This run uses the ASAP7 PDK with modified .lib files. The gates' delay, capacitance and power values were changed, so the results differ from those of the original ASAP7. The other PDK files (.lef, .gds, wire RC) are unchanged.

[src/rtl/clk_div_ratio_ctrl.sv]
// Purpose : sequences divider ratio changes (gate-off -> load -> settle -> done) for two arbitrated requesters.
// Latency : accept at T -> done at T+GATE_CYCLES+SETTLE_CYCLES+2, or T+1 when the ratio is already active.
// Backpr. : ready is a one-cycle accept strobe, only in IDLE; requesters hold valid/ratio until they see it.
// Ports   : reference_clk/reset (sync, active-high); req{0,1}_valid/_ratio in, req{0,1}_ready out;
//           division_ratio/clk_divider_enable drive the divider; busy/done/done_id/done_bypass report status.
module clk_div_ratio_ctrl #(
  parameter int unsigned GATE_CYCLES   = 2,
  parameter int unsigned SETTLE_CYCLES = 4,
  parameter logic [5:0]  RESET_RATIO   = 6'd2
) (
  input  logic       reference_clk,
  input  logic       reset,
  input  logic       req0_valid,
  input  logic [5:0] req0_ratio,
  output logic       req0_ready,
  input  logic       req1_valid,
  input  logic [5:0] req1_ratio,
  output logic       req1_ready,
  output logic [5:0] division_ratio,
  output logic       clk_divider_enable,
  output logic       busy,
  output logic       done,
  output logic       done_id,
  output logic       done_bypass
);

  typedef enum logic [2:0] {
    S_IDLE, S_GATE_OFF, S_LOAD, S_SETTLE, S_DONE
  } state_t;

  localparam logic [3:0] GATE_LAST   = 4'(GATE_CYCLES - 1);
  localparam logic [3:0] SETTLE_LAST = 4'(SETTLE_CYCLES - 1);

  state_t     state_q, state_d;
  logic [5:0] ratio_q, ratio_d;
  logic [5:0] cap_q, cap_d;
  logic       en_q, en_d;
  logic [3:0] cnt_q, cnt_d;
  logic       last_q, last_d;   // requester granted on the most recent accept
  logic       id_q, id_d;
  logic       busy_q, busy_d;
  logic       done_q, done_d;
  logic       bypass_q, bypass_d;

  logic       grant_vld;
  logic       grant_id;
  logic [5:0] grant_ratio;

  // Contention goes to whoever was not served last; reset leaves last_q=1 so req0 wins first.
  always_comb begin
    grant_vld   = (state_q == S_IDLE) && (req0_valid || req1_valid);
    grant_id    = (req0_valid && req1_valid) ? ~last_q : req1_valid;
    grant_ratio = grant_id ? req1_ratio : req0_ratio;
  end

  assign req0_ready = grant_vld && !grant_id;
  assign req1_ready = grant_vld && grant_id;

  always_comb begin
    state_d = state_q;
    ratio_d = ratio_q;
    cap_d   = cap_q;
    en_d    = en_q;
    cnt_d   = cnt_q;
    last_d  = last_q;
    id_d    = id_q;

    case (state_q)
      S_IDLE: begin
        if (grant_vld) begin
          cap_d  = grant_ratio;
          id_d   = grant_id;
          last_d = grant_id;
          // Ratio already running: nothing to touch, report straight away.
          if ((grant_ratio == ratio_q) && en_q) begin
            state_d = S_DONE;
          end else begin
            state_d = S_GATE_OFF;
            cnt_d   = 4'd0;
            en_d    = 1'b0;
          end
        end
      end
      S_GATE_OFF: begin
        if (cnt_q == GATE_LAST) begin
          state_d = S_LOAD;
        end else begin
          cnt_d = cnt_q + 4'd1;
        end
      end
      S_LOAD: begin
        // Ratios 0/1 mean bypass: keep the old ratio, leave the divider disabled.
        if (cap_q >= 6'd2) begin
          ratio_d = cap_q;
        end
        en_d    = (cap_q >= 6'd2);
        cnt_d   = 4'd0;
        state_d = S_SETTLE;
      end
      S_SETTLE: begin
        if (cnt_q == SETTLE_LAST) begin
          state_d = S_DONE;
        end else begin
          cnt_d = cnt_q + 4'd1;
        end
      end
      S_DONE: begin
        state_d = S_IDLE;
      end
      default: begin
        state_d = S_IDLE;
      end
    endcase

    // Status outputs are registered copies of what the next state implies.
    busy_d   = (state_d != S_IDLE);
    done_d   = (state_d == S_DONE);
    bypass_d = (state_d == S_DONE) && !en_d;
  end

  always_ff @(posedge reference_clk) begin
    if (reset) begin
      state_q  <= S_IDLE;
      ratio_q  <= RESET_RATIO;
      cap_q    <= 6'd0;
      en_q     <= 1'b0;
      cnt_q    <= 4'd0;
      last_q   <= 1'b1;
      id_q     <= 1'b0;
      busy_q   <= 1'b0;
      done_q   <= 1'b0;
      bypass_q <= 1'b0;
    end else begin
      state_q  <= state_d;
      ratio_q  <= ratio_d;
      cap_q    <= cap_d;
      en_q     <= en_d;
      cnt_q    <= cnt_d;
      last_q   <= last_d;
      id_q     <= id_d;
      busy_q   <= busy_d;
      done_q   <= done_d;
      bypass_q <= bypass_d;
    end
  end

  assign division_ratio     = ratio_q;
  assign clk_divider_enable = en_q;
  assign busy               = busy_q;
  assign done               = done_q;
  assign done_id            = id_q;
  assign done_bypass        = bypass_q;

endmodule

[config.mk]
export PLATFORM = asap7
export DESIGN_NAME = clk_div_ratio_ctrl
export DESIGN_NICKNAME = d
export VERILOG_FILES = /design/src/rtl/clk_div_ratio_ctrl.sv
export SDC_FILE = /design/constraint.sdc
export NUM_CORES = 1
export LEC_CHECK = 0
export BC_NLDM_LIB_FILES = /design/modified/asap7sc7p5t_AO_RVT_FF_nldm_211120.lib /design/modified/asap7sc7p5t_INVBUF_RVT_FF_nldm_220122.lib /design/modified/asap7sc7p5t_OA_RVT_FF_nldm_211120.lib /design/modified/asap7sc7p5t_SIMPLE_RVT_FF_nldm_211120.lib /design/modified/asap7sc7p5t_SEQ_RVT_FF_nldm_220123.lib
export BUFFER_PORTS_ARGS = -buffer_cell BUFx2_ASAP7_75t_R
export CORE_ASPECT_RATIO = 0.7
export CORE_MARGIN = 3
export CORE_UTILIZATION = 28
export CORNER = BC
export CTS_CLUSTER_DIAMETER = 15
export DETAILED_ROUTE_END_ITERATION = 16
export SETUP_SLACK_MARGIN = 50.0
export SYNTH_ARGS = -nofsm -noshare
export SYNTH_HDL_FRONTEND = slang
export SYNTH_SLANG_ARGS = --single-unit
[constraint.sdc]
# times in ps, capacitances in fF
create_clock -name reference_clk -period 320 [get_ports reference_clk]
set_input_delay 48 -clock reference_clk [delete_from_list [all_inputs] [get_ports reference_clk]]
set_output_delay 48 -clock reference_clk [all_outputs]
set_load 2 [all_outputs]
[asap7_excerpts/config.mk]
# From asap7/config.mk (excerpt)
# The design's config.mk overrides what is set with ?=.
export DONT_USE_CELLS          = *x1p*_ASAP7* *xp*_ASAP7*
export DONT_USE_CELLS          += SDF* ICG*
export PLACE_DENSITY ?= 0.60
export MIN_ROUTING_LAYER       ?= M2
export MIN_CLK_ROUTING_LAYER   ?= M4
export MAX_ROUTING_LAYER       ?= M7
[asap7_excerpts/tech.lef]
# From asap7/lef/asap7_tech_1x_201209.lef (excerpt)
LAYER M1
  TYPE ROUTING ;
  DIRECTION VERTICAL ;
  PITCH 0.036 ;
  WIDTH 0.018 ;
END M1
LAYER M2
  TYPE ROUTING ;
  DIRECTION HORIZONTAL ;
  WIDTH 0.018 ;
  PITCH 0.045 0.036 ;
END M2
LAYER M3
  TYPE ROUTING ;
  DIRECTION VERTICAL ;
  PITCH 0.036 ;
  WIDTH 0.018 ;
END M3
LAYER M4
  TYPE ROUTING ;
  DIRECTION HORIZONTAL ;
  PITCH 0.048 ;
  WIDTH 0.024 ;
END M4
LAYER M5
  TYPE ROUTING ;
  DIRECTION VERTICAL ;
  PITCH 0.048 ;
  WIDTH 0.024 ;
END M5
LAYER M6
  TYPE ROUTING ;
  DIRECTION HORIZONTAL ;
  PITCH 0.064 ;
  WIDTH 0.032 ;
END M6
LAYER M7
  TYPE ROUTING ;
  DIRECTION VERTICAL ;
  PITCH 0.064 ;
  WIDTH 0.032 ;
  TYPE ROUTING ;
  DIRECTION VERTICAL ;
END M7
# From asap7/lef/asap7sc7p5t_28_R_1x_220121a.lef (excerpt)
SITE asap7sc7p5t
  CLASS CORE ;
  SIZE 0.054 BY 0.270 ;
END asap7sc7p5t
[asap7_excerpts/setRC.tcl]
# From asap7/setRC.tcl (excerpt)
# kohm/um and fF/um, for estimates until the routed wires are extracted.
set_layer_rc -layer M2 -resistance 4.62311E-02 -capacitance 1.84542E-01
set_layer_rc -layer M3 -resistance 3.63251E-02 -capacitance 1.53955E-01
set_layer_rc -layer M4 -resistance 2.03083E-02 -capacitance 1.89434E-01
set_layer_rc -layer M5 -resistance 1.93005E-02 -capacitance 1.71593E-01
set_layer_rc -layer M6 -resistance 1.18619E-02 -capacitance 1.76146E-01
set_layer_rc -layer M7 -resistance 1.25311E-02 -capacitance 1.47030E-01
set_wire_rc -signal -resistance 3.23151E-02 -capacitance 1.73323E-01
set_wire_rc -clock -resistance 5.13971E-02 -capacitance 1.44549E-01
[asap7_excerpts/modified/cells.lib]
/* Modified .lib (not the original ASAP7 values) */
/* An excerpt, not the whole library; the values are the modified ones that the flow read. Cells:
   for some kinds of gate, the type with the most instances after synthesis of run 1. It also covers
   part of the worst setup path after synthesis of run 1. Some of that path's arcs have their delay
   table, with only the index points near the path's slews and loads. The other tables are samples,
   cut to their first index points. Units and nominal conditions, the same in each file, are given
   once. Other cells, attributes and tables are omitted. */
/* /design/modified/asap7sc7p5t_AO_RVT_FF_nldm_211120.lib (modified) */
library (asap7sc7p5t_AO_RVT_FF_nldm_211120) {
  delay_model : table_lookup;
  capacitive_load_unit (1,ff);
  leakage_power_unit : "1pW";
  time_unit : "1ps";
  voltage_unit : "1V";
  input_threshold_pct_fall : 50;
  input_threshold_pct_rise : 50;
  nom_voltage : 0.77;
  output_threshold_pct_fall : 50;
  output_threshold_pct_rise : 50;
  slew_lower_threshold_pct_fall : 10;
  slew_lower_threshold_pct_rise : 10;
  slew_upper_threshold_pct_fall : 90;
  slew_upper_threshold_pct_rise : 90;
  lu_table_template (delay_template_7x7_x1) {
    variable_1 : input_net_transition;
    variable_2 : total_output_net_capacitance;
  }
  power_lut_template (power_template_7x7_x1) {
    variable_1 : input_transition_time;
    variable_2 : total_output_net_capacitance;
  }
  cell (AO21x1_ASAP7_75t_R) {
    area : 0.08748;
    leakage_power () {
      value : 59.871;
    }
    pin (Y) {
      direction : output;
      function : "(A1 * A2) + (B)";
      max_capacitance : 46.08;
      timing () {
        related_pin : "A1";
        timing_sense : positive_unate;
        timing_type : combinational;
        cell_rise (delay_template_7x7_x1) {
          index_1 ("5, 10, 20");
          index_2 ("0.72, 1.44, 2.88");
          values ( \
            "15.751, 18.6568, 23.8614", \
            "16.8726, 19.783, 24.9807", \
            "18.7295, 21.6932, 26.9462" \
          );
        }
      }
      internal_power () {
        related_pin : "B";
        when : "(!A1 * !A2)";
        rise_power (power_template_7x7_x1) {
          index_1 ("5, 10");
          index_2 ("0.72, 1.44, 2.88");
          values ( \
            "0.0697553, 0.0730369, 0.0758828", \
            "0.0664059, 0.0691062, 0.0720518" \
          );
        }
      }
    }
    pin (A1) {
      direction : input;
      capacitance : 0.76881;
    }
    pin (A2) {
      direction : input;
      capacitance : 0.786375;
    }
    pin (B) {
      direction : input;
      capacitance : 0.786734;
    }
  }
}
/* /design/modified/asap7sc7p5t_INVBUF_RVT_FF_nldm_220122.lib (modified) */
library (asap7sc7p5t_INVBUF_RVT_FF_nldm_211120) {
  lu_table_template (delay_template_7x7_x1) {
    variable_1 : input_net_transition;
    variable_2 : total_output_net_capacitance;
  }
  cell (BUFx2_ASAP7_75t_R) {
    area : 0.0729;
    leakage_power () {
      value : 36.531;
    }
    pin (Y) {
      direction : output;
      function : "A";
      max_capacitance : 92.16;
      timing () {
        related_pin : "A";
        timing_sense : positive_unate;
        timing_type : combinational;
        cell_rise (delay_template_7x7_x1) {
          index_1 ("5, 10");
          index_2 ("1.44, 2.88, 5.76");
          values ( \
            "10.1381, 11.9652, 15.2051", \
            "11.3563, 13.1787, 16.4205" \
          );
        }
      }
    }
    pin (A) {
      direction : input;
      capacitance : 0.565501;
    }
  }
  cell (INVx1_ASAP7_75t_R) {
    area : 0.04374;
    leakage_power () {
      value : 13.6988;
    }
    pin (Y) {
      direction : output;
      function : "!A";
      max_capacitance : 46.08;
    }
    pin (A) {
      direction : input;
      capacitance : 0.738413;
    }
  }
  cell (INVx2_ASAP7_75t_R) {
    area : 0.05832;
    pin (Y) {
      direction : output;
      function : "!A";
      max_capacitance : 92.16;
      timing () {
        related_pin : "A";
        timing_sense : negative_unate;
        timing_type : combinational;
        cell_rise (delay_template_7x7_x1) {
          index_1 ("20, 40");
          index_2 ("1.44, 2.88, 5.76");
          values ( \
            "12.0581, 16.4438, 23.1248", \
            "16.0279, 21.8286, 30.8937" \
          );
        }
        cell_fall (delay_template_7x7_x1) {
          index_1 ("20, 40");
          index_2 ("2.88, 5.76");
          values ( \
            "14.3746, 20.6605", \
            "18.4366, 26.8295" \
          );
        }
      }
    }
    pin (A) {
      direction : input;
      capacitance : 1.42609;
    }
  }
}
/* /design/modified/asap7sc7p5t_OA_RVT_FF_nldm_211120.lib (modified) */
library (asap7sc7p5t_OA_RVT_FF_nldm_211120) {
  lu_table_template (delay_template_7x7_x1) {
    variable_1 : input_net_transition;
    variable_2 : total_output_net_capacitance;
  }
  power_lut_template (power_template_7x7_x1) {
    variable_1 : input_transition_time;
    variable_2 : total_output_net_capacitance;
  }
  cell (OA211x2_ASAP7_75t_R) {
    area : 0.11664;
    leakage_power () {
      value : 64.8233;
    }
    pin (Y) {
      direction : output;
      function : "(A1 * B * C) + (A2 * B * C)";
      max_capacitance : 92.16;
      internal_power () {
        related_pin : "C";
        when : "(!A1 * A2 * B)";
        rise_power (power_template_7x7_x1) {
          index_1 ("5, 10");
          index_2 ("1.44, 2.88, 5.76");
          values ( \
            "0.140285, 0.143953, 0.149597", \
            "0.138984, 0.142527, 0.148221" \
          );
        }
      }
    }
    pin (A1) {
      direction : input;
      capacitance : 0.795514;
    }
    pin (A2) {
      direction : input;
      capacitance : 0.838516;
    }
    pin (B) {
      direction : input;
      capacitance : 0.642415;
    }
    pin (C) {
      direction : input;
      capacitance : 0.657474;
    }
  }
  cell (OA21x2_ASAP7_75t_R) {
    area : 0.10206;
    pin (Y) {
      direction : output;
      function : "(A1 * B) + (A2 * B)";
      max_capacitance : 92.16;
      timing () {
        related_pin : "A2";
        timing_sense : positive_unate;
        timing_type : combinational;
        cell_rise (delay_template_7x7_x1) {
          index_1 ("5, 10, 20");
          index_2 ("1.44, 2.88");
          values ( \
            "19.4743, 22.7247", \
            "21.2385, 24.4884", \
            "24.7281, 27.9695" \
          );
        }
      }
    }
    pin (A1) {
      direction : input;
      capacitance : 0.908985;
    }
    pin (A2) {
      direction : input;
      capacitance : 0.95328;
    }
    pin (B) {
      direction : input;
      capacitance : 0.935392;
    }
  }
}
/* /design/modified/asap7sc7p5t_SIMPLE_RVT_FF_nldm_211120.lib (modified) */
library (asap7sc7p5t_SIMPLE_RVT_FF_nldm_250407) {
  lu_table_template (delay_template_7x7) {
    variable_1 : input_net_transition;
    variable_2 : total_output_net_capacitance;
  }
  cell (AND2x2_ASAP7_75t_R) {
    area : 0.08748;
    cell_leakage_power : 51.1781;
    leakage_power () {
      value : 51.1781;
    }
    pin (Y) {
      direction : output;
      function : "(A * B)";
      max_capacitance : 92.16;
      timing () {
        related_pin : "B";
        timing_sense : positive_unate;
        timing_type : combinational;
        cell_fall (delay_template_7x7) {
          index_1 ("20, 40");
          index_2 ("2.88, 5.76");
          values ( \
            "30.2367, 35.7673", \
            "37.366, 43.0363" \
          );
        }
      }
    }
    pin (A) {
      direction : input;
      capacitance : 0.616424;
    }
    pin (B) {
      direction : input;
      capacitance : 0.628942;
    }
  }
  cell (AND3x1_ASAP7_75t_R) {
    area : 0.08748;
    pin (Y) {
      direction : output;
      function : "(A * B * C)";
      max_capacitance : 46.08;
      timing () {
        related_pin : "B";
        timing_sense : positive_unate;
        timing_type : combinational;
        cell_fall (delay_template_7x7) {
          index_1 ("20, 40");
          index_2 ("0.72, 1.44, 2.88");
          values ( \
            "21.8363, 24.6815, 29.8001", \
            "27.1084, 30.0584, 35.2506" \
          );
        }
      }
    }
    pin (A) {
      direction : input;
      capacitance : 0.712121;
    }
    pin (B) {
      direction : input;
      capacitance : 0.667567;
    }
    pin (C) {
      direction : input;
      capacitance : 0.703505;
    }
  }
  cell (NAND2x1_ASAP7_75t_R) {
    area : 0.08748;
    cell_leakage_power : 36.5114;
    leakage_power () {
      value : 36.5114;
    }
    pin (Y) {
      direction : output;
      function : "(!A) + (!B)";
      max_capacitance : 46.08;
      timing () {
        related_pin : "A";
        timing_sense : negative_unate;
        timing_type : combinational;
        cell_rise (delay_template_7x7) {
          index_1 ("5, 10");
          index_2 ("0.72, 1.44");
          values ( \
            "11.6324, 14.6358", \
            "14.091, 17.1123" \
          );
        }
      }
    }
    pin (A) {
      direction : input;
      capacitance : 1.33794;
    }
    pin (B) {
      direction : input;
      capacitance : 1.33988;
    }
  }
  cell (NOR2x1_ASAP7_75t_R) {
    area : 0.08748;
    cell_leakage_power : 27.9825;
    leakage_power () {
      value : 27.9825;
    }
    pin (Y) {
      direction : output;
      function : "(!A * !B)";
      max_capacitance : 46.08;
      timing () {
        related_pin : "A";
        timing_sense : negative_unate;
        timing_type : combinational;
        cell_rise (delay_template_7x7) {
          index_1 ("5, 10, 20");
          index_2 ("0.72, 1.44, 2.88");
          values ( \
            "9.40427, 12.0226, 17.1436", \
            "11.0935, 13.7954, 18.942", \
            "13.2697, 16.4911, 22.2099" \
          );
        }
      }
    }
    pin (A) {
      direction : input;
      capacitance : 1.12212;
    }
    pin (B) {
      direction : input;
      capacitance : 1.13732;
    }
  }
  cell (OR3x1_ASAP7_75t_R) {
    area : 0.08748;
    cell_leakage_power : 54.605;
    leakage_power () {
      value : 54.605;
    }
    pin (Y) {
      direction : output;
      function : "(A) + (B) + (C)";
      max_capacitance : 46.08;
    }
    pin (A) {
      direction : input;
      capacitance : 0.764823;
    }
    pin (B) {
      direction : input;
      capacitance : 0.717429;
    }
    pin (C) {
      direction : input;
      capacitance : 0.756134;
    }
  }
  cell (OR3x4_ASAP7_75t_R) {
    area : 0.13122;
    pin (Y) {
      direction : output;
      function : "(A) + (B) + (C)";
      max_capacitance : 184.32;
      timing () {
        related_pin : "A";
        timing_sense : positive_unate;
        timing_type : combinational;
        cell_fall (delay_template_7x7) {
          index_1 ("5, 10, 20");
          index_2 ("2.88, 5.76, 11.52");
          values ( \
            "41.3201, 45.63, 52.5408", \
            "42.9142, 47.2134, 54.1174", \
            "46.4575, 50.7487, 57.6684" \
          );
        }
      }
    }
    pin (A) {
      direction : input;
      capacitance : 0.765703;
    }
    pin (B) {
      direction : input;
      capacitance : 0.717573;
    }
    pin (C) {
      direction : input;
      capacitance : 0.751461;
    }
  }
  cell (XNOR2x2_ASAP7_75t_R) {
    area : 0.16038;
    cell_leakage_power : 81.8135;
    leakage_power () {
      value : 81.8135;
    }
    pin (Y) {
      direction : output;
      function : "(A * B) + (!A * !B)";
      max_capacitance : 92.16;
      timing () {
        related_pin : "A";
        timing_sense : non_unate;
        timing_type : combinational;
        cell_rise (delay_template_7x7) {
          index_1 ("5, 10, 20");
          index_2 ("1.44, 2.88, 5.76");
          values ( \
            "17.8324, 19.7823, 23.2832", \
            "18.826, 20.7806, 24.278", \
            "20.5651, 22.5172, 26.0236" \
          );
        }
      }
    }
    pin (A) {
      direction : input;
      capacitance : 1.14717;
    }
    pin (B) {
      direction : input;
      capacitance : 1.0752;
    }
  }
}
/* /design/modified/asap7sc7p5t_SEQ_RVT_FF_nldm_220123.lib (modified) */
library (asap7sc7p5t_SEQ_RVT_FF_nldm_220123) {
  lu_table_template (delay_template_7x7) {
    variable_1 : input_net_transition;
    variable_2 : total_output_net_capacitance;
  }
  power_lut_template (passive_power_template_7x1) {
    variable_1 : input_transition_time;
  }
  cell (DFFHQNx1_ASAP7_75t_R) {
    area : 0.2916;
    leakage_power () {
      value : 78.363;
    }
    pin (QN) {
      direction : output;
      function : "IQN";
      max_capacitance : 46.08;
      timing () {
        related_pin : "CLK";
        timing_sense : non_unate;
        timing_type : rising_edge;
        cell_rise (delay_template_7x7) {
          index_1 ("5, 10");
          index_2 ("2.88, 5.76, 11.52");
          values ( \
            "36.153, 43.9021, 57.4666", \
            "37.4614, 45.2279, 58.8036" \
          );
        }
      }
    }
    pin (CLK) {
      direction : input;
      capacitance : 0.53245;
      internal_power () {
        when : "(!D * !QN)";
        fall_power (passive_power_template_7x1) {
          index_1 ("5, 10, 20");
          values ( \
            "0.678842, 0.673363, 0.668486" \
          );
        }
      }
    }
    pin (D) {
      direction : input;
      capacitance : 0.633777;
    }
    ff (IQN,IQNN) {
      clocked_on : "CLK";
      next_state : "!D";
    }
  }
}
The following results are with the modified .lib, not the original.
### Word level (Yosys, flattened, before mapping)

Cells that the tools add are included.

| storage, ports and cells | value |
|---|---|
| bits in read-only memories | 0 |
| bits in writable memories | 0 |
| register bits | 25 |
| bits in latches | 0 |
| memories | 0 |
| logic and storage cells | 54 |
| bits of input ports | 16 |

| operators by class | value |
|---|---|
| eq/ne operators | 11 |
| $mul | 0 |
| divide/modulo/power cells | 0 |
| mux-type cells | 15 |
| reductions and logical operators | 15 |
| shift-type cells | 0 |
| bitwise logic cells | 1 |
| $add $sub $neg | 1 |
| $lt $le $gt $ge | 1 |

Operators by type and width:

| operator | count |
|---|---|
| $mux 4 | 4 |
| $pmux 4 s4 | 1 |
| $mux 3 | 4 |
| $pmux 3 s4 | 1 |
| $ne 2x2->1 const B | 4 |
| $eq 3x2->1 const B | 2 |
| $eq 6x6->1 | 1 |
| $ge 6x2->1 const B | 1 |
| $logic_and 1x1->1 | 6 |
| $mux 6 | 1 |
| $reduce_and 5->1 | 1 |
| $add 4x1->4 const B | 1 |
| $eq 4x1->1 const B | 1 |
| $eq 4x2->1 const B | 1 |
| $reduce_and 2->1 | 2 |
| $reduce_bool 4->1 | 1 |
| $eq 3x1->1 const B | 1 |
| $eq 3x3->1 const B | 1 |
| $logic_not 3->1 | 1 |
| $mux 1 | 3 |
| $reduce_bool 3->1 | 1 |
| $logic_not 1->1 | 2 |
| $pmux 1 s2 | 1 |
| $logic_or 1x1->1 | 1 |
| $not 1->1 | 1 |

### Logic depth before layout (Yosys ltp)

Gate-level depths: netlist of run 1.

| depth | value |
|---|---|
| depth in word-level cells | 10 |
| mapped depth | 9 |
| gate-level depth less buffers | 7 |

### Worst setup path after synthesis of run 1

OpenSTA, ideal clock, no wires.

| path | value |
|---|---|
| path type | register to register |
| start point | reg state_q[0] |
| end point | reg cnt_q[1] |
| setup time | 13.0 ps |
| cell stages (with the launch flop) | 8 |
| slack | 63.4 ps |
| buffers on the path | 0 |
| arrival time | 243.6 ps |
| cells stage by stage | DFFHQNx1 INVx2 AND2x2 AND3x1 OR3x4 INVx2 AND4x1 OA21x2 |

| between the ends | value |
|---|---|
| longest elaborated chain between the ends | 4 |
| elaborated cells between the ends (all ways) | 12 |
| classes of those cells | eq/ne: 7; mux: 1; reduce/logical: 4 |

Ends and longest elaborated chain:

| element | line | RTL |
|---|---|---|
| start, declared | 34 | `state_t state_q, state_d;` |
| start signal, assigned | 134 | `state_q <= state_d;` |
| $logic_not 3->1 | 51, 68 |  |
| $logic_and 1x1->1 | 51 | `grant_vld = (state_q == S_IDLE) && (req0_valid \|\| req1_valid);` |
| $ne 2x2->1 (no source line) | n/a |  |
| $reduce_and 5->1 (no source line) | n/a |  |
| end signal, assigned | 138 | `cnt_q <= cnt_d;` |
| end, declared | 38 | `logic [3:0] cnt_q, cnt_d;` |

Several ways; a longest one is shown, not always the timed one.
A chain may end at the register's enable or synchronous reset.

### Final worst setup path of run 1

| path | value |
|---|---|
| start point | reg ratio_q[4], in the netlist division_ratio[4] |
| end point | reg cnt_q[0] |

| between the ends | value |
|---|---|
| longest elaborated chain between the ends | 4 |

Ends and longest elaborated chain:

| element | line | RTL |
|---|---|---|
| start, declared | 35 | `logic [5:0] ratio_q, ratio_d;` |
| start signal, assigned | 135 | `ratio_q <= ratio_d;` |
| $eq 6x6->1 | 75 | `if ((grant_ratio == ratio_q) && en_q) begin` |
| $logic_and 1x1->1 | 75 |  |
| $ne 2x2->1 (no source line) | n/a |  |
| $reduce_and 5->1 (no source line) | n/a |  |

No other way between the ends.

### Use of the excerpt's cells after synthesis of run 1

Instances and area:

| library cell | count | area of all instances (sq um) |
|---|---|---|
| DFFHQNx1 | 24 | 6.998 |
| OA211x2 | 16 | 1.866 |
| AO21x1 | 16 | 1.400 |
| INVx1 | 15 | 0.656 |
| NAND2x1 | 12 | 1.050 |
| AND2x2 | 11 | 0.962 |
| NOR2x1 | 7 | 0.612 |
| OA21x2 | 6 | 0.612 |
| BUFx2 | 5 | 0.364 |
| AND3x1 | 4 | 0.350 |
| OR3x1 | 4 | 0.350 |
| INVx2 | 3 | 0.175 |
| XNOR2x2 | 2 | 0.321 |
| OR3x4 | 1 | 0.131 |
| other types (15) | 39 | 4.797 |
| all cells | 165 | 20.645 |

### Cell delays on the worst setup path before layout of run 1

OpenSTA, ideal clock, no wires.

| start of the path | value |
|---|---|
| path type | register to register |
| launch clock arrival | 0.0 ps |

Arcs:

| library cell | arc | transitions | slew at the input (ps) | load (fF) | cell delay (ps) |
|---|---|---|---|---|---|
| DFFHQNx1 | CLK to QN | rise to rise | 0.0 | 4.58 | 39.4 |
| INVx2 | A to Y | rise to fall | 30.1 | 3.60 | 18.3 |
| AND2x2 | B to Y | fall to fall | 22.5 | 5.74 | 36.6 |
| AND3x1 | B to Y | fall to fall | 25.5 | 1.67 | 27.0 |
| OR3x4 | A to Y | fall to fall | 15.7 | 6.77 | 50.4 |
| INVx2 | A to Y | fall to rise | 24.7 | 2.18 | 15.4 |
| AND4x1 | D to Y | rise to rise | 18.4 | 0.95 | 34.5 |
| OA21x2 | A2 to Y | rise to rise | 17.5 | 0.63 | 22.0 |

| at the end point | value |
|---|---|
| arrival time | 243.6 ps |
| required time | 307.0 ps |
| slack | 63.4 ps |

The following results are with the modified .lib, not the original.
==> impl_metrics.py, run 1 <==
metrics = {
    "synth": {
        "ys_warn_count": 1,
        "ys_seq_area_share_pct": 33.9,
        "async_flop_share_pct": 0,
        "yosys.area.top_type_share_pct": 33.9,
        "ys_ff_latch": 24,
        "syn-instance-count": 165,
        "synth_ff_type": "DFFHQNx1",
        "synth.area.top_cells": "DFFHQNx1 34%, OA211x2 9.0%, AO21x1 6.8%",
        "yosysTopAreaCell": "DFFHQNx1",
        "synth_nets": 181,
        "syn_area_per_cell_um2": 0.125,
        "synth_cell_types": 29,
        "netlist_area_um2": 20.6,
    },
    "place": {
        "hpwl_um": 390,
        "placedInstanceArea_um2": 23.6,
        "place.gp.congestion": 0.526,
        "port_buffers": 28,
    },
    "setup_path": {
        "rrSetupSlack_ps": 55,
        "r2r_cells": 8,
        "cp-end-kind": "register",
        "critPathLaunchType": "register",
        "crit_type": "register to register",
        "cp_max_fo": 8,
        "critPathRequiredTime_ps": 339,
        "crit_arrival_ps": 284,
    },
    "clock_tree": {
        "clkTransAtPathRegs_ps": 24,
        "clk_latency_ps": 28,
        "cts-root-buf": "BUFx2",
        "cts_buffers": 3,
        "clk_path_buf_depth": 2,
        "htreeDepth": 1,
        "cts_tree": "done",
        "clock_sinks": 24,
        "ctsHoldBuffers": 0,
    },
    "routing": {
        "num_vias": 1487,
        "ant_nets": 0,
        "first_pass_iters": 2,
        "m2_length_um": 210,
        "drc": 0,
        "drt_iter0_drc": 29,
        "routed-wl-m3_um": 157,
        "wl_per_cell_um": 1.90,
        "viasPerCell": 6.09,
        "dr_wl_m4_um": 79,
        "drt-total-wl_um": 463,
    },
    "worst_hold_path": {
        "hp-class": "primary input to register",
        "whs_path_depth": 2,
    },
    "global_routing": {
        "grt_max_degree": 16,
        "first_global_vias": 1320,
        "grt_overflow": 0,
        "grt_usage_pct": 2.56,
        "grt_pass1_wl_um": 701,
    },
    "die": {
        "dieHeight_um": 13.2,
        "io_pins": 29,
        "dieArea_um2": 214,
        "row_count": 25,
        "fp.dieW_um": 16.3,
        "core_area_um2": 68.9,
        "start_util_pct": 30.0,
    },
    "layout": {
        "drive_gt1_share_pct": 45.9,
        "final_util_pct": 35.1,
        "nFillCells": 342,
        "diodes": 0,
        "finalNetCount": 211,
        "final_cell_mix": "31 x BUFx2, 20 x DFFHQNx1, 16 x OA211x2, 16 x AO21x1, 15 x INVx1",
        "final_area_um2": 24.2,
        "layout_commonest_cell": "BUFx2",
        "syn_to_final_growth_pct": 17.2,
    },
    "sta": {
        "rsz0062_at_grt": "false",
        "timing_hold_violations_final": 0,
        "tns_ps": 0,
        "slew_violations": 0,
        "max_freq_mhz": 3770,
        "fin_crit_ps": 265,
        "relSlewSlack_pct": 62.6,
        "skew_ps": 2.42,
        "worst_pin_slew_ps": 120,
        "finalSetupViolCount": 0,
        "fin_crit_sh_pct": 82.9,
    },
    "power": {
        "power.density_nw_per_um2": 9660,
        "vdd_drop_max_mv": 2.85,
        "leakage_nw": 8.71,
        "power_mw": 0.234,
    },
    "status": {
        "status": "complete, no violations",
    },
    "flow_run": {
        "maxCapViolations": 0,
    },
}
-- cells by family (layout without fill, tap and decap cells) --
group           count (synthesis)  after routing  synth area share (%)
flops                          24             24                  33.9
simple gates                   52             52                  23.7
buf+inv                        29             58                  9.46
xor+xnor                        2              2                  1.55
compound gates                 58             58                  31.4
-- report_power, final --
group	total (mW)	leakage [nW]	internal, mW	switching (mW)
logic	0.0612	6.53	0.0225	0.0386
clock network	0.0509	0.0913	0.0163	0.0346
registers	0.122	2.09	0.113	0.00848
-- registers in the layout (all words and copies together), names as in the netlist --
| name | count |
|---|---|
| last_q | 1 |
| cap_q | 6 |
| state_q | 3 |
| clk_divider_enable | 1 |
| division_ratio | 6 |
| cnt_q | 4 |
| done_bypass | 1 |
| busy | 1 |
| done_id | 1 |
-- worst max-delay path: stages (launching register included) --
cell and delay (ps):
DFFHQNx2 45, AND2x2 29, OA211x2 35, AO21x1 22
OR4x1 30, OR5x1 38, BUFx3 17, AO21x1 26
AOI21x1 12
-- layout make-up --
cell class              count  area, um^2  share of cell area, %
multi-input cells         112        11.8                   48.6
repair buffers             35        2.65                   11.0
flip-flops and latches     24        7.06                   29.2
well taps                  50        1.46                   6.03
clock buffers               4       0.335                   1.39
inverters                  19       0.919                   3.80
-- final timing paths --
path,startpoint,endpoint
worst max-delay path,division_ratio[4],cnt_q[0]
worst min-delay path,reset,cnt_q[0]
worst max register to register,division_ratio[4],cnt_q[0]
worst min register to register,cnt_q[3],cnt_q[3]
-- what timing repair did --
action / 4_1_cts / 5_1_grt
hold endpoints to repair: 0 / 0
gates resized for setup: 0 / 6
setup buffers: 0 / 1
endpoints found under the setup margin: 0 / 4
-- stage by stage --
stage               hold WS (ps)  worst slack, ps  instances
finish                      34.6             54.6        244
global route                34.6             51.0        244
CTS                         35.1             52.5        243
detailed placement          56.8             28.8        239
global placement            56.8             31.7        239
floorplan                   52.3             63.4        165
-- per-layer routing --
layer | GRT usage [%] | part of all wire, % | vias to the layer above
M7 | 0 | 0 | -
M6 | 0 | 0 | 0
M5 | 0.862 | 3.2 | 0
M4 | 2.20 | 17 | 11
M3 | 3.41 | 34 | 88
M2 | 6.28 | 45 | 754
M1 | - | - | 634
-- cell usage after synthesis (4+ instances only) --
| cell | n |
|---|---|
| DFFHQNx1 | 24 |
| AO21x1 | 16 |
| OA211x2 | 16 |
| INVx1 | 15 |
| NAND2x1 | 12 |
| AND2x2 | 11 |
| AOI21x1 | 11 |
| NOR2x1 | 7 |
| OA21x2 | 6 |
| AND4x1 | 5 |
| BUFx2 | 5 |
| AND3x1 | 4 |
| OR3x1 | 4 |
Power figures use the tool's default switching activity.
==> run 2, diff against run 1 <==
==> constraint.sdc (replaced) <==
# times in ps, capacitances in fF
create_clock -name reference_clk -period 240 [get_ports reference_clk]
set_input_delay 36 -clock reference_clk [delete_from_list [all_inputs] [get_ports reference_clk]]
set_output_delay 36 -clock reference_clk [all_outputs]
set_load 2 [all_outputs]
The following results are with the modified .lib, not the original.
==> impl_metrics.py, run 2 (synthesized netlist as in run 1, its figures left out) <==
metrics = {
    "layout": {
        "final_cell_mix": "41 x BUFx3, 29 x BUFx2, 22 x DFFHQNx1",
        "nFillCells": 358,
        "final_util_pct": 42.5,
        "syn_to_final_growth_pct": 42.0,
        "layout_commonest_cell": "BUFx3",
        "diodes": 0,
        "drive_gt1_share_pct": 57.6,
        "finalNetCount": 253,
    },
    "setup_path": {
        "crit_type": "register to register",
        "critPathLaunchType": "register",
        "r2r_cells": 9,
        "r2r_start": "division_ratio[4]",
        "cpMostUsedCell": "BUFx3",
        "cp-end-kind": "register",
        "max_stage_delay_ps": 39,
        "path_delay_family": "simple AND/OR/NAND/NOR gates",
        "crit_arrival_ps": 278,
        "critPathRequiredTime_ps": 265,
        "rrSetupSlack_ps": -13,
        "r2r_end": "state_q[2]",
        "path_depth": 9,
        "cp_max_fo": 7,
        "crit_chain": "AND2x2 -> OA211x2 -> AO21x1 -> OR4x1 -> OR5x1 -> BUFx3 -> BUFx3 -> NOR2x2 -> OA21x2",
        "slowest_stage": "DFFHQNx1",
        "crit_buf_inv": 2,
    },
    "routing": {
        "num_vias": 1766,
        "dr_wl_m4_um": 70,
        "drc": 0,
        "m2_length_um": 234,
        "routed-wl-m3_um": 218,
        "first_pass_iters": 2,
        "drt-total-wl_um": 545,
        "drt_iter0_drc": 4,
        "ant_nets": 0,
        "top_layer": "M5",
        "wl_per_cell_um": 1.91,
        "viasPerCell": 6.17,
    },
    "power": {
        "internal_power_mw": 0.224,
        "pwr-share-comb_pct": 34.3,
        "vdd_drop_max_mv": 3.26,
        "p_switching_mw": 0.128,
        "leakage_nw": 11.1,
        "seqPwrFrac_pct": 46.5,
        "p_clk_share_pct": 19.2,
        "power_switching_share_pct": 36.4,
        "power.density_nw_per_um2": 12000,
    },
    "sta": {
        "holdWs_ps": 22.2,
        "relSlewSlack_pct": 85.5,
        "max_freq_mhz": 3950,
        "fin_crit_sh_pct": 105,
        "slew_violations": 0,
        "skew_ps": 3.38,
        "tns_ps": -64.3,
        "worst_pin_slew_ps": 46.4,
        "fin_crit_ps": 253,
        "fin_ws_ps": -13.0,
        "finalSetupViolCount": 7,
        "timing_hold_violations_final": 0,
        "rsz0062_at_grt": "true",
    },
    "clock_tree": {
        "cts_tree": "done",
        "clkTransAtPathRegs_ps": 27,
        "clk_path_buf_depth": 2,
        "cts_buffers": 3,
        "cts-root-buf": "BUFx2",
        "clock_sinks": 24,
        "clk_latency_ps": 30,
        "htreeDepth": 1,
    },
    "die": {
        "start_util_pct": 30.0,
        "row_count": 25,
        "core_area_um2": 68.9,
        "fp.dieW_um": 16.3,
        "io_pins": 29,
        "dieHeight_um": 13.2,
        "dieArea_um2": 214,
    },
    "global_routing": {
        "grt_overflow": 0,
        "first_global_vias": 1558,
        "grt_pass1_wl_um": 831,
        "grt_max_degree": 15,
        "grt_usage_pct": 3.01,
    },
    "worst_hold_path": {
        "whs_path_depth": 2,
        "hold_end": "cnt_q[0]",
        "hp-class": "primary input to register",
        "hold_start": "reset",
    },
    "status": {
        "violations": "setup timing",
        "status": "finished, violations left",
    },
    "place": {
        "port_buffers": 28,
        "hpwl_um": 443,
        "place.gp.congestion": 0.535,
    },
    "flow_run": {
        "maxCapViolations": 0,
    },
}
run 2: final cells by class:
class / count / area (um^2) / share of cell area (%)
clock inverters: 1 / 0.0729 / 0.249
repair buffers: 77 / 7.17 / 24.5
well taps: 50 / 1.46 / 4.98
clock buffers: 3 / 0.219 / 0.746
inverters: 19 / 0.962 / 3.28
flip-flops and latches: 24 / 7.03 / 24.0
multi-input cells: 112 / 12.4 / 42.3
run 2: power by group through the flow:
stage                     registers [mW]  logic, mW  clock network (mW)
after detailed placement           0.168     0.0979                   0
after floorplan                    0.167     0.0664                   0
after global routing               0.164      0.126              0.0721
after CTS                          0.162      0.110              0.0684
final                              0.164      0.121              0.0676
after global placement             0.168     0.0978                   0
run 2: per-layer routing:
| layer | track usage [%] | vias to the layer above |
|---|---|---|
| M5 | 1.05 | 0 |
| M3 | 4.60 | 93 |
| M4 | 1.69 | 17 |
| M7 | 0 | - |
| M2 | 7.47 | 938 |
| M1 | - | 718 |
| M6 | 0 | 0 |
run 2: what timing repair did:
action	4_1_cts	5_1_grt
hold buffers	0	0
endpoints found under the setup margin	20	16
resized for setup	12	13
pin swaps	6	6
setup buffers	7	6
run 2: how the worst max path moves through the flow:
| stage | from | endpoint | slack, ps |
|---|---|---|---|
| after floorplan | division_ratio[4] | cnt_q[1] | -7 |
| after global placement | req0_valid | cnt_q[2] | -15 |
| after detailed placement | req0_valid | cnt_q[2] | -17 |
| after CTS | division_ratio[4] | cnt_q[2] | -12 |
| after global routing | division_ratio[4] | cnt_q[3] | -19 |
| final | division_ratio[4] | state_q[2] | -13 |
run 2: through the flow:
stage	cells	total power [mW]	setup slack [ps]	instance area, um^2
2_1_floorplan	165	0.234	-7.26	20.9
6_report	286	0.352	-13.0	29.3
3_3_place_gp	269	0.265	-15.0	26.6
3_5_place_dp	269	0.265	-16.5	26.6
4_1_cts	280	0.340	-12.0	28.1
5_1_grt	286	0.362	-19.4	29.3
==> run 3, diff against run 2 <==
==> constraint.sdc (replaced) <==
# times in ps, capacitances in fF
create_clock -name reference_clk -period 240 [get_ports reference_clk]
set_input_delay 36 -clock reference_clk [delete_from_list [all_inputs] [get_ports reference_clk]]
set_output_delay 36 -clock reference_clk [all_outputs]
set_load 1 [all_outputs]
The following results are with the modified .lib, not the original.
==> impl_metrics.py, run 3 (synthesized netlist as in run 1, its figures left out) <==
metrics = {
    "power": {
        "p_clk_share_pct": 20.1,
        "internal_power_mw": 0.213,
        "seqPwrFrac_pct": 48.5,
        "power.density_nw_per_um2": 11800,
        "vdd_drop_max_mv": 3.05,
        "pwr-share-comb_pct": 31.4,
        "power_switching_share_pct": 36.1,
        "leakage_nw": 10.6,
        "power_mw": 0.334,
        "p_switching_mw": 0.121,
    },
    "setup_path": {
        "crit_buf_inv": 1,
        "cp-end-kind": "register",
        "crit_type": "register to register",
        "max_stage_delay_ps": 41,
        "cpMostUsedCell": "AO21x1",
        "slowest_stage": "DFFHQNx1",
        "rrSetupSlack_ps": -15,
        "cp_max_fo": 7,
        "crit_chain": "AND2x4 -> OA211x2 -> AO21x1 -> OR4x1 -> OR5x1 -> BUFx3 -> AO21x1 -> AOI21x1",
        "critPathLaunchType": "register",
        "path_delay_family": "compound AO/OA/AOI/OAI gates",
        "critPathRequiredTime_ps": 259,
        "crit_arrival_ps": 275,
    },
    "layout": {
        "final_area_um2": 28.2,
        "diodes": 0,
        "final_util_pct": 40.9,
        "final_cell_mix": "40 x BUFx3, 29 x BUFx2, 22 x DFFHQNx1",
        "drive_gt1_share_pct": 54.3,
        "syn_to_final_growth_pct": 36.5,
        "layout_commonest_cell": "BUFx3",
        "nFillCells": 374,
        "finalNetCount": 249,
    },
    "global_routing": {
        "first_global_vias": 1572,
        "grt_max_degree": 15,
        "grt_overflow": 0,
        "grt_pass1_wl_um": 836,
        "grt_usage_pct": 3.06,
    },
    "die": {
        "row_count": 25,
        "fp.dieW_um": 16.3,
        "dieHeight_um": 13.2,
        "core_area_um2": 68.9,
        "start_util_pct": 30.0,
        "io_pins": 29,
        "dieArea_um2": 214,
    },
    "routing": {
        "drc": 0,
        "wl_per_cell_um": 1.95,
        "first_pass_iters": 2,
        "drt_iter0_drc": 20,
        "ant_nets": 0,
        "viasPerCell": 6.18,
        "drt-total-wl_um": 549,
        "m2_length_um": 239,
        "num_vias": 1743,
        "routed-wl-m3_um": 208,
        "dr_wl_m4_um": 82,
    },
    "clock_tree": {
        "clock_sinks": 24,
        "clkTransAtPathRegs_ps": 27,
        "ctsHoldBuffers": 0,
        "htreeDepth": 1,
        "clk_latency_ps": 30,
        "cts-root-buf": "BUFx2",
        "clk_path_buf_depth": 2,
        "cts_tree": "done",
        "cts_buffers": 3,
    },
    "sta": {
        "fin_crit_ps": 255,
        "relSlewSlack_pct": 85.8,
        "max_freq_mhz": 3920,
        "timing_hold_violations_final": 0,
        "finalSetupViolCount": 7,
        "worst_pin_slew_ps": 45.6,
        "slew_violations": 0,
        "rsz0062_at_grt": "true",
        "fin_ws_ps": -15.2,
        "skew_ps": 3.60,
        "fin_crit_sh_pct": 106,
    },
    "place": {
        "placedInstanceArea_um2": 26.8,
        "place.gp.congestion": 0.521,
        "post-place-ws_ps": -14.3,
        "hpwl_um": 455,
        "port_buffers": 28,
    },
    "flow_run": {
        "maxCapViolations": 0,
    },
    "worst_hold_path": {
        "hp-class": "primary input to register",
    },
    "status": {
        "status": "finished, violations left",
        "violations": "setup timing",
    },
}
==> run 3: changes by cell type in the layout (fill, tap and decap cells not counted), sizes merged <==
cell / before / now
BUF: 80 / 76
==> run 3: final cells by class <==
class | instances | area, um^2 | share of cell area (%)
timing repair buffer | 73 | 6.42 | 22.8
inverter | 19 | 0.948 | 3.36
clock buffer | 3 | 0.219 | 0.776
clock inverter | 1 | 0.0729 | 0.259
multi-input combinational | 112 | 12.0 | 42.7
sequential | 24 | 7.03 | 24.9
tap | 50 | 1.46 | 5.17
==> run 3: layer usage <==
layer	track usage [%]	up-vias	part of all wire, %
M7	0	-	0
M1	-	710	-
M2	7.41	934	44
M4	2.13	19	15
M5	0.990	0	3.3
M6	0	0	0
M3	4.60	80	38
==> run 3: worst paths after layout <==
path	start	endpoint	cells after the start
max	division_ratio[0]	cnt_q[0]	8
min	reset	cnt_q[2]	2
max reg2reg	division_ratio[0]	cnt_q[0]	8
min reg2reg	cap_q[1]	division_ratio[1]	2
==> run 3: repair_timing <==
action                                  in CTS  in global routing
setup buffers                                3                  4
pin swaps                                    4                  3
resized for setup                            5                  6
endpoints found under the setup margin      16                 16
==> run 3: power by group through the flow <==
stage | Combinational (mW) | Clock (mW) | Sequential [mW]
CTS | 0.102 | 0.0683 | 0.162
finish | 0.105 | 0.0670 | 0.162
global placement | 0.0978 | 0 | 0.168
floorplan | 0.0652 | 0 | 0.167
detailed placement | 0.0979 | 0 | 0.168
global route | 0.110 | 0.0726 | 0.163
==> run 3: metrics by stage <==
step | hold slack (ps) | setup TNS, ps | std cells
finish | 22.8 | -73.3 | 282
floorplan | 46.9 | -28.7 | 165
global placement | 54.6 | -80.1 | 271
detailed placement | 55.1 | -71.4 | 271
CTS | 22.5 | -45.9 | 278
global route | 22.3 | -84.6 | 282
